## src/rtl/mem_arbiter.sv

```systemverilog
// Two-requester arbiter for the shared cache-line memory port: round-robin or
// fixed-priority grant, held until the memory acks or the requester aborts.
module mem_arbiter #(
  parameter int ADDR_W     = 32,
  parameter int DATA_W     = 256,
  parameter int FIXED_PRIO = 0
) (
  input  logic              clk_i,
  input  logic              rst_i,
  input  logic              r0_enable_i,
  input  logic              r0_write_i,
  input  logic [ADDR_W-1:0] r0_addr_i,
  input  logic [DATA_W-1:0] r0_data_i,
  output logic [DATA_W-1:0] r0_data_o,
  output logic              r0_ack_o,
  input  logic              r1_enable_i,
  input  logic              r1_write_i,
  input  logic [ADDR_W-1:0] r1_addr_i,
  input  logic [DATA_W-1:0] r1_data_i,
  output logic [DATA_W-1:0] r1_data_o,
  output logic              r1_ack_o,
  output logic              mem_enable_o,
  output logic              mem_write_o,
  output logic [ADDR_W-1:0] mem_addr_o,
  output logic [DATA_W-1:0] mem_data_o,
  input  logic [DATA_W-1:0] mem_data_i,
  input  logic              mem_ack_i
);

  typedef enum logic [1:0] {IDLE, GNT0, GNT1} state_t;

  state_t state, state_nxt;
  logic   last, last_nxt;

  logic [1:0]             req_en, req_wr;
  logic [1:0][ADDR_W-1:0] req_addr;
  logic [1:0][DATA_W-1:0] req_data;
  logic                   gnt_vld, gnt_id;

  assign req_en   = {r1_enable_i, r0_enable_i};
  assign req_wr   = {r1_write_i,  r0_write_i};
  assign req_addr = {r1_addr_i,   r0_addr_i};
  assign req_data = {r1_data_i,   r0_data_i};

  assign gnt_vld = (state != IDLE);
  assign gnt_id  = (state == GNT1);

  // last resets to 1 so requester 0 wins the first tie
  always_ff @(posedge clk_i or negedge rst_i) begin
    if (!rst_i) begin
      state <= IDLE;
      last  <= 1'b1;
    end else begin
      state <= state_nxt;
      last  <= last_nxt;
    end
  end

  always_comb begin
    state_nxt = state;
    last_nxt  = last;
    case (state)
      IDLE: begin
        if (req_en == 2'b11)
          state_nxt = ((FIXED_PRIO != 0) || last) ? GNT0 : GNT1;
        else if (req_en[0])
          state_nxt = GNT0;
        else if (req_en[1])
          state_nxt = GNT1;
      end
      GNT0, GNT1: begin
        // ack wins over a same-cycle enable drop; an abort leaves last alone
        if (mem_ack_i) begin
          state_nxt = IDLE;
          last_nxt  = gnt_id;
        end else if (!req_en[gnt_id]) begin
          state_nxt = IDLE;
        end
      end
      default: state_nxt = IDLE;
    endcase
  end

  assign mem_enable_o = gnt_vld & req_en[gnt_id];
  assign mem_write_o  = gnt_vld & req_wr[gnt_id];
  assign mem_addr_o   = gnt_vld ? req_addr[gnt_id] : '0;
  assign mem_data_o   = gnt_vld ? req_data[gnt_id] : '0;

  assign r0_ack_o  = mem_ack_i & (state == GNT0);
  assign r1_ack_o  = mem_ack_i & (state == GNT1);
  assign r0_data_o = mem_data_i;
  assign r1_data_o = mem_data_i;

endmodule

```

## config.mk

```make
export PLATFORM = ihp-sg13g2
export DESIGN_NAME = mem_arbiter
export DESIGN_NICKNAME = d
export VERILOG_FILES = /design/src/rtl/mem_arbiter.sv
export SDC_FILE = /design/constraint.sdc
export NUM_CORES = 1
export LEC_CHECK = 0
export ABC_AREA = 1
export BUFFER_PORTS_ARGS = -buffer_cell sg13g2_buf_2
export CORE_AREA = 30 30 535 538
export DETAILED_ROUTE_END_ITERATION = 10
export DIE_AREA = 0 0 565 568
export GPL_TIMING_DRIVEN = 0
export PLACE_DENSITY = 0.3
export SLEW_MARGIN = 30
export SYNTH_ARGS = -nofsm -noshare
export SYNTH_HDL_FRONTEND = slang
export SYNTH_SLANG_ARGS = --single-unit
```

## constraint.sdc

```tcl
create_clock -name clk_i -period 0.9 [get_ports clk_i]
set_input_delay 0.18 -clock clk_i [delete_from_list [all_inputs] [get_ports clk_i]]
set_output_delay 0.18 -clock clk_i [all_outputs]
set_load 0.03 [all_outputs]
```

==> impl_metrics.yaml, run 1 <==
status:
  status: "complete, but fails checks"
  violations: "setup timing"
sta:
  fin_crit_ns: 1.629
  rsz0062_at_grt: "yes"
  setup_ws_ns: -0.7294
  slew_violations: 0
  setup_violations: 295
  fin_crit_sh_pct: 181.0
  drv_fanout: 0
  maxSlewHeadroom_pct: 82.65
  finalHoldViolations: 0
  finClkSkew_ns: 0.0003324
  max_slew.worst_pin.slew_ns: 0.4350
  setup_tns_ns: -170.30
  clock.fmax_mhz: 613.7
synthesis:
  netlist_instances: 1478
  synth_nets: 2317
  ys_warn_count: 1
  synth_xor_area_share_pct: 0.1248
  syn_area_sq_um: 11630
  synth-seq-area-share_pct: 1.264
  muxShareOfSynthArea_pct: 0
  synth-compound-area-share_pct: 22.78
  synthSimpleGateAreaFrac_pct: 19.43
  synth_comb_area_leader: "buffers and inverters"
  yosys.cell_types.count: 17
  ys_ff_latch: 3
  avgSynthCellArea_sq_um: 7.866
clock_network:
  cts.htree.levels: 1
  cts_tree: "done"
  numCtsBuffers: 3
  cts_hold_buf: 0
  clock_latency_ns: 0.12
  root_buffer: "buf_16"
  clk_pin_slew_worst_paths_ns: 0.02
  max-clock-path-buffers: 2
  cts.sinks: 3
power_and_ir_drop:
  power_density_nw_per_um2: 1118
  power_uw: 33490
  leakagePower_uw: 14.24
  max-vdd-ir-drop_v: 0.03792
drt:
  top_layer_used: "Metal5"
  ant_nets: 0
  wl_metal4_microns: 5611
  metal3_wirelength_microns: 127900
  route.detailed.drc: 0
  viasPerCell: 5.046
  metal2_length_microns: 108400
  vias: 15340
  drt_iter0_markers: 909
  dr.pass1.iters: 4
  routedWlPerCell_microns: 80.95
  drt_wl_total_microns: 246200
grt:
  antenna_found_initial: 133
  grt_pass1_wl_microns: 280500
  gr-total-overflow: 0
  grtUsageTotal_pct: 9.393
  grt_start_max_net_pins: 9
  grt_pass1_vias: 15870
floorplanning:
  io_pins: 1643
  core_sq_um: 255500
  start_util_pct: 4.550
  tap_cells: 0
  dieArea_sq_um: 320900
  die_h_microns: 568
  die-width_microns: 565
  rows: 134
final_layout:
  layout.nets: 3864
  drive_gt1_share_pct: 53.60
  area_growth_pct: 157.7
  nFillCells: 19850
  final_common_cell: "buf_2"
  final_area_sq_um: 29960
  final_cell_mix: "1291 x buf_2, 555 x buf_1, 295 x inv_1"
setup_path:
  crit_fanout: 5
  path_class: "flop to primary output"
  end_kind: "primary output"
  worstReg2RegStart: "state[0]"
  cp.arrival_ns: 1.45
  reg2reg_slack_ns: -0.16
  rr_endpoint: "state[1]"
  worstSetupStartpointType: "flop"
  rr_worst_depth: 12
  crit_required_ns: 0.72
placed_design:
  io_buffers: 1386
  gp_congestion: 0.6870
  placed_cell_area_sq_um: 24690
  dp_hpwl_microns: 237100
worst_hold_path:
  hold_class: "primary input to asynchronous set/reset pin"
job:
  drv_cap: 0
-- final cells by class --
| class | instances | area, sq um | area share [%] |
|---|---|---|---|
| clock buffer | 3 | 136.1 | 0.4541 |
| inverter | 295 | 1618 | 5.401 |
| antenna | 17 | 92.53 | 0.3088 |
| multi-input combinational | 601 | 5093 | 17.00 |
| buffer | 574 | 5454 | 18.20 |
| clock inverter | 1 | 5.443 | 0.01817 |
| sequential | 3 | 148.8 | 0.4965 |
| timing repair buffer | 1547 | 17420 | 58.12 |
-- cell usage after synthesis --
master | n | share of area [%]
nand4_1 | 2 | 0.19
dfrbpq_1 | 3 | 1.3
inv_8 | 1 | 0.16
inv_1 | 294 | 14
buf_2 | 21 | 1.6
xnor2_1 | 1 | 0.12
nor2b_1 | 1 | 0.078
o21ai_1 | 290 | 23
a21oi_1 | 2 | 0.16
buf_4 | 1 | 0.12
nand3_1 | 2 | 0.16
nand2_2 | 3 | 0.28
buf_1 | 520 | 32
nand2_1 | 295 | 18
buf_16 | 4 | 1.6
nor2_1 | 5 | 0.31
buf_8 | 33 | 6.7
-- per-layer routing --
metal	up-vias	global-route usage, %
Metal1	6999	-
Metal4	274	0.6485
Metal5	-	0.4243
Metal3	573	18.03
Metal2	7498	18.42
-- worst max path at each step --
stage	startpoint	endpoint	slack (ns)	cells after the start
final	state[0]	mem_data_o[241]	-0.73	11
after global routing	state[0]	mem_data_o[193]	-0.80	10
after CTS	state[0]	mem_data_o[237]	-0.76	9
after detailed placement	state[0]	mem_data_o[245]	-1.67	10
after global placement	state[0]	mem_data_o[241]	-0.71	7
after floorplan	state[0]	mem_addr_o[10]	-0.13	7
-- cells by family after synthesis --
group	count (synthesis)
buffers and inverters	874
AND/OR/NAND/NOR	308
AO/OA/AOI/OAI	292
flip-flops	3
XOR/XNOR	1
-- stage by stage --
stage	util, %	hold WS, ns	worst slack [ns]	instances
after global routing	11.72	0.2660	-0.8000	3040
after floorplan	-	0.2770	-0.1307	1478
after CTS	11.49	0.2597	-0.7579	3003
after detailed placement	9.663	0.3015	-1.673	2928
after global placement	9.481	0.2967	-0.7078	2864
final	11.73	0.2545	-0.7294	3041
-- where the power goes --
group / switching (uW) / total, uW / internal [uW]
logic: 17800 / 32600 / 14800
clock network: 99.7 / 600 / 486
registers: 49.0 / 320 / 271
-- registers in the layout, summed over array words and instances, names as in the netlist --
register	cells
last	1
state	2
-- worst max-delay path: stages (launching register included) --
cell and delay [ns]:
dfrbpq_2 0.23, inv_8 0.03, nand2_2 0.05, buf_8 0.09, buf_16 0.07, buf_16 0.08, buf_16 0.08, buf_1 0.08
buf_8 0.08, buf_8 0.07, o21ai_1 0.25, buf_4 0.21
-- what timing repair did --
item | in CTS | in global routing
pin swaps | 56 | 43
gates resized for setup | 492 | 53
cloned | 0 | 0
setup endpoints to repair | 293 | 295
setup buffers | 75 | 25
Note: power is estimated with default switching activity, not from simulation.
==> run 2: changes to the inputs <==
--- a/config.mk
+++ b/config.mk
@@ -16,3 +16,4 @@
 export SYNTH_ARGS = -nofsm -noshare
 export SYNTH_HDL_FRONTEND = slang
 export SYNTH_SLANG_ARGS = --single-unit
+export TNS_END_PERCENT = 20
==> run 2 against run 1 <==
Compared with the run above:
- the flow still finishes with violations (setup timing)
- highest routed layer unchanged
- worst hold slack gained 0.0077 ns
- critical endpoint is now mem_data_o[192]
- fmax grew 2.5%
- sequential share of layout area hardly changed
- critical path type unchanged
- register-to-register slack improved by 0.10 ns
- critical path depth decreased by 1
- clock-buffer cell count stayed put
==> impl_metrics.yaml, run 2 (same netlist as run 1, synthesis figures left out) <==
floorplanning:
  core_sq_um: 255500
  io_pins: 1643
  dieArea_sq_um: 320900
  rows: 134
  tap_cells: 0
  die_h_microns: 568
  start_util_pct: 4.550
  die-width_microns: 565
status:
  violations: "setup timing"
  status: "complete, but fails checks"
grt:
  grt_pass1_wl_microns: 275500
  antenna_found_initial: 114
  grt_start_max_net_pins: 9
  grtUsageTotal_pct: 9.226
  grt_pass1_vias: 15680
  gr-total-overflow: 0
worst_hold_path:
  hold_class: "primary input to asynchronous set/reset pin"
setup_path:
  cp.buffers_inverters: 8
  cpMostUsedCell: "buf_16"
  critPathTopFamily: "buffers and inverters"
  path_class: "flop to primary output"
  worst-path-stages: 10
  max_stage_delay_ns: 0.26
  worstReg2RegStart: "state[0]"
  crit_fanout: 6
  startpoint: "state[1]"
  path_cells: "buf_8 > nand2_2 > buf_8 > buf_16 > buf_16 > buf_8 > buf_16 > buf_16 > o21ai_1 > buf_2"
  rr_endpoint: "last"
  crit_required_ns: 0.72
  end_kind: "primary output"
  rr_worst_depth: 9
  worstSetupStartpointType: "flop"
  reg2reg_slack_ns: -0.06
  endpoint: "mem_data_o[192]"
  cpMaxStageDelayCell: "o21ai_1"
  cp.arrival_ns: 1.41
final_layout:
  drive_gt1_share_pct: 53.06
  multi_input_area_sq_um: 5013
  largest_reg_flops: 2
  final_area_sq_um: 28800
  regMostFlops: "state"
  regArea_sq_um: 150.6
  fin_util_pct: 11.27
  area_growth_pct: 147.7
  nFillCells: 19950
  final_common_cell: "buf_2"
  layout.nets: 3818
  reg_top3: "state x2, last x1"
  final_cell_mix: "1300 x buf_2, 530 x buf_1, 294 x inv_1"
drt:
  ant_nets: 0
  viasPerCell: 5.051
  vias: 15110
  dr.pass1.iters: 4
  route.detailed.drc: 0
  routedWlPerCell_microns: 81.03
  drt_iter0_markers: 1013
  drt_wl_total_microns: 242400
clock_network:
  clock_latency_ns: 0.12
  max-clock-path-buffers: 2
  numCtsBuffers: 3
  cts.sinks: 3
  clk_pin_slew_worst_paths_ns: 0.02
  root_buffer: "buf_16"
  cts_tree: "done"
  cts.htree.levels: 1
sta:
  fin_crit_sh_pct: 176.6
  maxSlewHeadroom_pct: 87.22
  max_slew.worst_pin.slew_ns: 0.3205
  rsz0062_at_grt: "yes"
  setup_violations: 293
  fin_crit_ns: 1.590
  finClkSkew_ns: 0.0002991
  finalHoldViolations: 0
  clock.fmax_mhz: 629.0
  setup_tns_ns: -147.38
  setup_ws_ns: -0.6898
  drv_fanout: 0
  slew_violations: 0
placed_design:
  gp_congestion: 0.6845
  placed_cell_area_sq_um: 24690
  io_buffers: 1386
  dp_hpwl_microns: 233700
  pre_cts_ws_ns: -1.772
power_and_ir_drop:
  power_uw: 31410
  max-vdd-ir-drop_v: 0.02406
  power_density_nw_per_um2: 1090
  leakagePower_uw: 14.28
job:
  drv_cap: 0
==> run 2: layout make-up <==
| type | instances | area share, % |
|---|---|---|
| antenna | 13 | 0.2457 |
| clock inverter | 1 | 0.01890 |
| buffer | 578 | 19.50 |
| clock buffer | 3 | 0.4724 |
| multi-input combinational | 601 | 17.40 |
| timing repair buffer | 1497 | 56.21 |
| sequential | 3 | 0.5228 |
| inverter | 295 | 5.625 |
==> run 2: how the worst min path moves through the flow <==
stage / to / start / slack (ns) / cells after the start
after global placement: last / last / 0.31 / 2
final: state[0] / rst_i / 0.26 / 1
after detailed placement: last / last / 0.32 / 2
after CTS: last / rst_i / 0.26 / 1
after floorplan: last / rst_i / 0.28 / 0
after global routing: last / rst_i / 0.27 / 1
==> run 2: timing repair <==
| action | in CTS | in global routing |
|---|---|---|
| setup endpoints to repair | 294 | 295 |
| pin swaps | 23 | 19 |
| hold buffers | 0 | 0 |
| setup buffers | 35 | 12 |
| resized for setup | 374 | 64 |
==> run 2: where the power goes <==
part           switching [uW]  internal [uW]
combinational           17200          13300
clock                    93.4            486
sequential               47.0            274
==> run 2: per-layer routing <==
layer | vias up | GRT usage, % | wire length [microns]
Metal1 | 6906 | - | -
Metal2 | 7418 | 18.23 | 107500
Metal3 | 544 | 17.69 | 125900
Metal4 | 241 | 0.4903 | 4594
Metal5 | - | 0.4462 | 4411
==> run 2: metrics by stage <==
step           instances  hold WS [ns]
5_1_grt             2989        0.2675
3_5_place_dp        2928        0.3152
6_report            2991        0.2622
4_1_cts             2966        0.2566
3_3_place_gp        2864        0.3133
2_1_floorplan       1478        0.2770
==> run 3: changes to the inputs <==
--- a/config.mk
+++ b/config.mk
@@ -12,6 +12,7 @@
 export DIE_AREA = 0 0 565 568
 export GPL_TIMING_DRIVEN = 0
 export PLACE_DENSITY = 0.3
+export RECOVER_POWER = 100
 export SLEW_MARGIN = 30
 export SYNTH_ARGS = -nofsm -noshare
 export SYNTH_HDL_FRONTEND = slang
==> run 3 against run 2 <==
Compared with the run above:
- the flow still finishes with violations (setup timing)
- clock power hardly changed
- die area did not move
- cell count about the same
- fmax grew 1.9%
- cell area down 3.3%
- combinational power barely moved
- worst hold slack gained 0.043 ns
- sequential share of layout area is essentially flat
- register-to-register slack hardly changed
- clock skew hardly changed
- global-route usage unchanged
- largest cell class unchanged
==> impl_metrics.yaml, run 3 (same netlist as run 1, synthesis figures left out) <==
setup_path:
  path_class: "flop to primary output"
  crit_required_ns: 0.72
  critPathTopFamily: "buffers and inverters"
  crit_fanout: 6
  path_cells: "buf_8 > nand2_2 > buf_8 > buf_16 > buf_16 > buf_8 > buf_16 > buf_16 > o21ai_1 > buf_2"
  cpMostUsedCell: "buf_16"
  cpMaxStageDelayCell: "o21ai_1"
  end_kind: "primary output"
  worstSetupStartpointType: "flop"
  cp.arrival_ns: 1.38
  max_stage_delay_ns: 0.24
  cp.buffers_inverters: 8
drt:
  routedWlPerCell_microns: 81.01
  vias: 15180
  dr.pass1.iters: 5
  ant_nets: 0
  viasPerCell: 5.079
  route.detailed.drc: 0
  metal3_wirelength_microns: 126200
  metal2_length_microns: 107100
  drt_wl_total_microns: 242100
  drt_iter0_markers: 964
  wl_metal4_microns: 4547
status:
  violations: "setup timing"
  status: "complete, but fails checks"
sta:
  finalHoldViolations: 0
  max_slew.worst_pin.slew_ns: 0.4080
  clock.fmax_mhz: 640.9
  setup_violations: 293
  slew_violations: 0
  rsz0062_at_grt: "yes"
  maxSlewHeadroom_pct: 83.73
  hold_ws_ns: 0.3052
  setup_ws_ns: -0.6603
  fin_crit_ns: 1.560
  fin_crit_sh_pct: 173.4
  drv_fanout: 0
  finClkSkew_ns: 0.0002998
clock_network:
  max-clock-path-buffers: 2
  numCtsBuffers: 3
  cts.sinks: 3
  cts_tree: "done"
  clock_latency_ns: 0.12
  cts.htree.levels: 1
  root_buffer: "buf_16"
  cts_hold_buf: 0
  clk_pin_slew_worst_paths_ns: 0.02
power_and_ir_drop:
  max-vdd-ir-drop_v: 0.02427
  leakagePower_uw: 14.27
  power_density_nw_per_um2: 1116
job:
  drv_cap: 0
floorplanning:
  io_pins: 1643
  dieArea_sq_um: 320900
  die_h_microns: 568
  rows: 134
  start_util_pct: 4.550
  tap_cells: 0
  core_sq_um: 255500
  die-width_microns: 565
grt:
  antenna_found_initial: 114
  grt_start_max_net_pins: 9
  grt_pass1_vias: 15680
  gr-total-overflow: 0
  grtUsageTotal_pct: 9.226
  grt_pass1_wl_microns: 275500
worst_hold_path:
  hold_class: "primary input to asynchronous set/reset pin"
final_layout:
  layout.nets: 3818
  area_growth_pct: 139.6
  reg_top3: "state x2, last x1"
  drive_gt1_share_pct: 35.83
  final_common_cell: "buf_1"
  final_cell_mix: "1043 x buf_1, 787 x buf_2, 294 x inv_1"
  regMostFlops: "state"
  largest_reg_flops: 2
  final_area_sq_um: 27860
placed_design:
  gp_congestion: 0.6845
  io_buffers: 1386
  placed_cell_area_sq_um: 24690
  dp_hpwl_microns: 233700
## run 3: cell types whose count changed in the layout (fill, tap and decap cells not counted), sizes merged
cell	previous run	this run
antennanp	13	11
## run 3: area by class of cell
type	count	area, sq um
Fill cell	20170	227700
Timing Repair Buffer	1497	15260
Buffer	578	5616
Multi-Input combinational cell	601	5013
Inverter	295	1620
Sequential cell	3	150.6
Clock buffer	3	136.1
Antenna cell	11	59.88
Clock inverter	1	5.443
## run 3: final timing paths
| kind | startpoint | endpoint | slack (ns) | depth (start not counted) |
|---|---|---|---|---|
| setup / recovery | state[1] | mem_data_o[192] | -0.66 | 10 |
| hold / removal | rst_i | state[0] | 0.31 | 1 |
| setup reg to reg | state[0] | last | -0.06 | 9 |
| hold reg to reg | last | last | 0.32 | 2 |
| max in group asynchronous | rst_i | last | 0.57 | 1 |
| min in group clk_i | last | last | 0.32 | 2 |
## run 3: power by group
| part | internal (uW) | switching, uW |
|---|---|---|
| logic | 13000 | 17200 |
| clock network | 486 | 93.4 |
| registers | 274 | 47.0 |
## run 3: through the flow
| stage | TNS (ns) | util [%] | setup slack, ns | power [uW] | std cells |
|---|---|---|---|---|---|
| floorplan | -37.20 | - | -0.1307 | 12350 | 1478 |
| global placement | -80.88 | 9.480 | -0.6361 | 23530 | 2864 |
| detailed placement | -285.11 | 9.662 | -1.772 | 24400 | 2928 |
| CTS | -148.29 | 11.01 | -0.7937 | 30950 | 2966 |
| global route | -177.73 | 10.90 | -0.7863 | 32930 | 2989 |
| finish | -147.41 | 10.90 | -0.6603 | 31100 | 2989 |
## run 3: per-layer routing
metal	global-route usage, %	vias to the layer above	share of wire, %
Metal1	-	6906	-
Metal2	18.23	7493	44
Metal3	17.69	540	52
Metal4	0.4903	243	1.9
Metal5	0.4462	-	1.8
## run 3: repair_timing
action,in CTS,in global routing
pin swaps,23,19
setup buffers,35,12
endpoints found under the setup margin,294,295
resized for setup,374,64
